### config.mk
export PLATFORM = ihp-sg13g2
export DESIGN_NAME = in_port_fifo
export DESIGN_NICKNAME = d
export VERILOG_FILES = /design/src/rtl/minisrc_pkg.sv /design/src/rtl/fifo_mem.sv /design/src/rtl/in_port_fifo.sv
export SDC_FILE = /design/constraint.sdc
export NUM_CORES = 1
export LEC_CHECK = 0
export ABC_CLOCK_PERIOD_IN_PS = 3660
export BUFFER_PORTS_ARGS = -buffer_cell sg13g2_buf_2
export CELL_PAD_IN_SITES_DETAIL_PLACEMENT = 1
export CELL_PAD_IN_SITES_GLOBAL_PLACEMENT = 1
export CORE_UTILIZATION = 30
export CTS_CLUSTER_SIZE = 8
export DETAILED_ROUTE_END_ITERATION = 8
export GPL_TIMING_DRIVEN = 0
export HOLD_SLACK_MARGIN = 0.12
export PLACE_DENSITY_LB_ADDON = 0.05
export SLEW_MARGIN = 20
export SYNTH_ARGS = -nofsm -noshare
export SYNTH_HDL_FRONTEND = slang
export SYNTH_HIERARCHICAL = 1
export SYNTH_SLANG_ARGS = --single-unit
### constraint.sdc
create_clock -name clk -period 3.66 [get_ports clk]
set_clock_uncertainty 0.2 [all_clocks]
set_input_delay 0.183 -clock clk [delete_from_list [all_inputs] [get_ports clk]]
set_output_delay 0.183 -clock clk [all_outputs]
set_load 0.02 [all_outputs]
### src/rtl/minisrc_pkg.sv
// minisrc_pkg
// Shared constants for the Mini SRC CPU and its peripherals.
// WORD_WIDTH    : width of the CPU data bus and of every bus-side data word.
// IN_FIFO_DEPTH : default number of entries in the input-port FIFO.
package minisrc_pkg;

  localparam int WORD_WIDTH    = 32;
  localparam int IN_FIFO_DEPTH = 8;

endpackage

### src/rtl/fifo_mem.sv
// fifo_mem
// DEPTH x WIDTH register array used as FIFO storage.
// Ports:
//   clk   : system clock, writes take effect on the rising edge
//   we    : write enable
//   waddr : write address
//   wdata : write data
//   raddr : read address
//   rdata : read data, combinational from raddr
// Storage is intentionally not reset; the owning FIFO tracks validity.
module fifo_mem #(
  parameter int WIDTH = 32,
  parameter int DEPTH = 8,
  parameter int AW    = $clog2(DEPTH)
) (
  input  logic             clk,
  input  logic             we,
  input  logic [AW-1:0]    waddr,
  input  logic [WIDTH-1:0] wdata,
  input  logic [AW-1:0]    raddr,
  output logic [WIDTH-1:0] rdata
);

  logic [WIDTH-1:0] mem [DEPTH];

  always_ff @(posedge clk) begin
    if (we) begin
      mem[waddr] <= wdata;
    end
  end

  assign rdata = mem[raddr];

endmodule

### src/rtl/in_port_fifo.sv
// in_port_fifo
// Input-port front end for the Mini SRC CPU. An external device pushes words
// through a valid/ready handshake into a small FIFO; each CPU "in" instruction
// pops one word into a registered output feeding the CPU In.Port path.
// Ports:
//   clk          : system clock, all state updates on the rising edge
//   reset        : synchronous active-high reset
//   dev_data     : word from the external device
//   dev_valid    : device presents dev_data this cycle
//   dev_ready    : FIFO can accept a word this cycle (not full)
//   cpu_rd       : one-cycle pop strobe from the CPU control unit
//   in_port_data : registered word to the CPU In.Port / bus mux
//   data_avail   : FIFO not empty
//   count        : current occupancy, 0..DEPTH
//   underflow    : sticky, set when cpu_rd arrives on an empty FIFO
//   clr_flags    : one-cycle pulse clearing underflow
module in_port_fifo
  import minisrc_pkg::*;
#(
  parameter int WIDTH = WORD_WIDTH,
  parameter int DEPTH = IN_FIFO_DEPTH,
  parameter int CW    = $clog2(DEPTH + 1)
) (
  input  logic             clk,
  input  logic             reset,
  input  logic [WIDTH-1:0] dev_data,
  input  logic             dev_valid,
  output logic             dev_ready,
  input  logic             cpu_rd,
  output logic [WIDTH-1:0] in_port_data,
  output logic             data_avail,
  output logic [CW-1:0]    count,
  output logic             underflow,
  input  logic             clr_flags
);

  localparam int AW = $clog2(DEPTH);

  logic [AW-1:0]    wr_ptr;
  logic [AW-1:0]    rd_ptr;
  logic [WIDTH-1:0] rd_word;
  logic             push;
  logic             pop;

  // Status comes only from the registered count, so no input reaches an
  // output combinationally. A pop never frees a slot for a push in the same
  // cycle: dev_ready reflects last cycle's occupancy.
  assign dev_ready  = (count != CW'(DEPTH));
  assign data_avail = (count != '0);
  assign push       = dev_valid && dev_ready;
  assign pop        = cpu_rd && data_avail;

  fifo_mem #(
    .WIDTH (WIDTH),
    .DEPTH (DEPTH),
    .AW    (AW)
  ) u_mem (
    .clk   (clk),
    .we    (push),
    .waddr (wr_ptr),
    .wdata (dev_data),
    .raddr (rd_ptr),
    .rdata (rd_word)
  );

  // Pointers wrap naturally because DEPTH is a power of two.
  always_ff @(posedge clk) begin
    if (reset) begin
      wr_ptr <= '0;
      rd_ptr <= '0;
      count  <= '0;
    end else begin
      if (push) begin
        wr_ptr <= wr_ptr + 1'b1;
      end
      if (pop) begin
        rd_ptr <= rd_ptr + 1'b1;
      end
      count <= count + CW'(push) - CW'(pop);
    end
  end

  // The output word is only replaced by a successful pop; an empty read
  // leaves the previous word in place.
  always_ff @(posedge clk) begin
    if (reset) begin
      in_port_data <= '0;
    end else if (pop) begin
      in_port_data <= rd_word;
    end
  end

  // A new underflow takes priority over a clear arriving in the same cycle.
  always_ff @(posedge clk) begin
    if (reset) begin
      underflow <= 1'b0;
    end else if (cpu_rd && !data_avail) begin
      underflow <= 1'b1;
    end else if (clr_flags) begin
      underflow <= 1'b0;
    end
  end

endmodule
# [Word-level counts from Yosys, hierarchy flattened]
# Memories as Yosys holds them, arrays and structs flattened. A register that Yosys moved wholly into a read port is not among the register bits.
# Cells that the tools add are included.
[word_totals] in_bits=37 ff_bits=11 out_inout_bits=39 n_memories=1 word_cells=20 ramBits=256
[memory_table] memory="u_mem.mem" words=8 word_bits=32 read_ports=1 rd_ports_with_merged_regs=1 wr=1 line_no="fifo_mem.sv:24" text="logic [WIDTH-1:0] mem [DEPTH];"
[op_classes] addsub=4 n_mux=4 eq_ne=1 n_reduce_logical=6
[ops] op="$add 3x1->3 const B" n=2
[ops] op="$add 4x1->4" n=1
[ops] op="$mux 1" n=4
[ops] op="$ne 4x4->1 const B" n=1
[ops] op="$reduce_bool 4->1" n=1
[ops] op="$sub 4x1->4" n=1
[ops] op="$logic_and 1x1->1" n=3
[ops] op="$reduce_bool 2->1" n=1
[ops] op="$logic_not 1->1" n=1

# [Logic depth before layout (Yosys ltp)]
[depth] ltp_word=4 mapped_depth=7 depth_no_buf=5

# [Modules after synthesis]
# Netlist, hierarchy kept.
[modules_own_cells] module="fifo_mem" cells_per_inst=700 n_inst=1 seq_area_each_um2=12541.1 area_per_inst_um2=21509.7
[modules_own_cells] module="in_port_fifo" cells_per_inst=208 n_inst=1 seq_area_each_um2=2106.5 area_per_inst_um2=3955.4

# [Worst setup path after synthesis]
# Ideal clock, no wire load.
[synth_timing] path_kind="flip-flop to flip-flop" startpoint="register count[2]" endpoint="memory u_mem.mem[3][10]" stages_incl_launch_ff=7 required_ns=3.338 arrival_time_ns=1.248 n_path_buf=1 setup_time_ns=0.122 setup_slack_ns=2.090 synth_period_minus_slack_ns=1.570 path_cell_list="dfrbpq_1 nor3_1 a21oi_1 nand2_1 nor2_2 buf_8 mux2_1"
[synth_via] elab_chain_len=4
[synth_rtl] item="from (decl)" line_no="in_port_fifo.sv:32" text="output logic [CW-1:0] count,"
[synth_rtl] item="from (signal assigned)" line_no="in_port_fifo.sv:79" text="count <= count + CW'(push) - CW'(pop);"
[synth_rtl] item="$ne 4x4->1" line_no="in_port_fifo.sv:48" text="assign dev_ready = (count != CW'(DEPTH));"
[synth_rtl] item="$logic_and 1x1->1" line_no="in_port_fifo.sv:50" text="assign push = dev_valid && dev_ready;"
[synth_rtl] item="net push" line_no="in_port_fifo.sv:42" text="logic push;"
[synth_rtl] item="$mux 1" line_no="fifo_mem.sv:27" text="if (we) begin"
[synth_rtl] item="$mux 1 (not written as such)" line_no="fifo_mem.sv:28" text="mem[waddr] <= wdata;"
[synth_rtl] item="to (decl)" line_no="fifo_mem.sv:24"
# The timed path passes the listed nets, and every way through them passes these cells.

# [Worst setup path after layout]
[layout_timing] startpoint="register count[2]" endpoint="memory u_mem.mem[3][28]"
# The elaborated chain is that of the path after synthesis.

==> impl_metrics.py <==
metrics = {
    "sta": {
        "grt_setup_unrepaired": "no",
        "fin_crit_ns": 2.79,
        "period_share_pct": 76.3,
        "drv_fanout": 0,
        "slew_headroom_pct": 78.4,
        "drv_slew": 0,
        "setup-tns-final_ns": 0,
        "setup_viol": 0,
        "hold_violations": 0,
        "hold_ws_ns": 0.115,
        "timing.fmax_mhz": 358,
        "tightest_slew_ns": 0.540,
    },
    "routing": {
        "first_iter_violations": 194,
        "vias": 8014,
        "firstDrtPassIters": 4,
        "wl_mm": 53.6,
        "drc": 0,
        "vias_per_cell": 5.62,
        "ant_nets": 0,
        "wl_per_cell_microns": 37.6,
    },
    "power_and_ir_drop": {
        "p_total_uw": 9710,
        "ir_drop_uv": 3370,
        "p_per_area_nw_per_um2": 305,
        "leakagePower_uw": 3.37,
    },
    "run": {
        "drv_cap": 0,
    },
    "clocking": {
        "clock_latency_ns": 0.27,
        "cts_buffer_depth": 3,
        "cts_tree": "built",
        "cts_root_buf": "buf_16",
        "htreeDepth": 3,
        "numCtsBuffers": 47,
        "cts.clk_slew.worst_paths_ns": 0.03,
        "clkSinkCount": 299,
    },
    "die": {
        "initial_utilization_pct": 30.5,
        "io_pins": 76,
        "die_area_sq_um": 107000,
        "tap-cell-count": 0,
        "die_h_microns": 326,
        "coreArea_sq_um": 83600,
        "die_w_microns": 326,
        "num_rows": 76,
    },
    "hold_path": {
        "hold_path_class": "reg2reg",
        "hold_start": "u_mem/mem[1][27]",
    },
    "global_routing": {
        "grt_pass1_wl_mm": 77.9,
        "grt_start_max_net_pins": 9,
        "antenna_found_initial": 0,
        "grtUsageTotal_pct": 6.68,
        "grt_pass1_vias": 9489,
        "grt-ovfl-total": 0,
    },
    "synthesis": {
        "syn_area_sq_um": 25500,
        "syn_inst": 908,
        "synthFlopType": "dfrbpq_1",
        "yosysSeqAreaShare_pct": 57.5,
        "yosys_warnings": 4,
        "avgSynthCellArea_sq_um": 28.0,
        "ys_top_cells_by_area": "dfrbpq_1, mux2_1, mux4_1",
        "ys_ff_latch": 299,
        "yosysTopAreaCellShare_pct": 57.5,
        "synth_commonest_cells": "dfrbpq_1, mux2_1, mux2_2, mux4_1, buf_1",
        "synth_most_common_cell": "dfrbpq_1",
        "synth.distinct_cells": 32,
        "yosys.area.top_type": "dfrbpq_1",
    },
    "cells_and_area": {
        "num_antenna_cells": 0,
        "fin_nets": 1461,
        "multi_input_area_sq_um": 9450,
        "register_area_sq_um": 14600,
        "fin_area_sq_um": 31900,
        "syn2layout_area_growth_pct": 25.2,
        "nFillCells": 5349,
        "drive_gt1_share_pct": 19.2,
    },
    "critical_path": {
        "startpoint": "count[2]",
        "crit_arrival_ns": 2.75,
        "worstPathRequired_ns": 3.62,
        "crit_path_end_kind": "register",
        "critical_path_class": "reg2reg",
        "r2r_start": "count[2]",
        "cp_max_fo": 8,
        "start_kind": "register",
    },
    "run_status": {
        "outcome": "completed",
    },
    "placement": {
        "io_buffers": 42,
        "place_congestion": 0.456,
        "postPlaceCellArea_sq_um": 28400,
        "dpl.hpwl_mm": 39.4,
    },
}
## path summary, 6_finish.rpt
check	to	slack, ns	cells past startpoint
max reg2reg	u_mem/mem[3][28]	0.87	9
min reg2reg	u_mem/mem[1][27]	0.12	1
min	u_mem/mem[1][27]	0.12	1
max	u_mem/mem[3][28]	0.87	9
## registers in the layout, indices dropped and copies added (netlist names)
register      flops
in_port_data     32
count             4
rd_ptr            3
wr_ptr            3
u_mem/mem       256
underflow         1
## layout by cell type (no fill, tap or decap), drive strengths merged, types with 3 or more instances in the layout
cell and instances:
dfrbpq 299, tiehi 299, mux2 289, buf 236, dlygate4sd3 74, nand2 71, mux4 64, a21oi 39
nor2 16, nand2b 7, nand3 5, xnor2 5, inv 5, nor2b 3, o21ai 3
## what timing repair did
item	4_1_cts	5_1_grt
resized for setup	0	0
hold buffers	74	0
endpoints found under the setup margin	0	0
endpoints found under the hold margin	290	0
setup buffers	0	0
## stage by stage
stage          utilization (%)  setup slack (ns)  instances
2_1_floorplan                -              2.09       1205
3_3_place_gp              33.5              1.67       1247
3_5_place_dp              34.0              1.19       1301
4_1_cts                   38.1             0.808       1425
5_1_grt                   38.1             0.651       1425
6_report                  38.1             0.866       1425
## cells by family after synthesis
logic type      synth area share (%)
flops                           57.5
buf+inv                         5.32
other cells                   0.0570
simple gates                    3.78
xor+xnor                       0.399
mux                             30.6
compound gates                  2.29
## critical path, cell delays in order, from the launching register on
cell	delay (ns)
dfrbpq_1	0.20
buf_1	0.19
nor3_1	0.17
a21oi_1	0.33
nand2_1	0.24
nor2_2	0.29
buf_8	0.16
buf_1	0.29
mux2_1	0.23
dlygate4sd3_1	0.37
## area by class of cell
type                            count  area share [%]
Clock buffer                       50            7.12
Tie cell                          299            6.81
Timing Repair Buffer              170            6.22
Buffer                             90            4.16
Inverter                            5          0.0911
Sequential cell                   299            46.0
Multi-Input combinational cell    512            29.6
## where the power goes
group          internal (uW)  switching, uW
clock network           1990           1030
registers               5300            214
logic                    761            402
total                   8050           1650
## routing by layer
| layer | wire (microns) | track usage [%] | vias to the layer above |
|---|---|---|---|
| Metal1 | - | - | 4317 |
| Metal2 | 27500 | 15.1 | 3693 |
| Metal3 | 26100 | 11.9 | 4 |
| Metal4 | 2 | 0 | 0 |
| Metal5 | 0 | 0 | - |
Note: power is estimated with default switching activity, not from simulation.
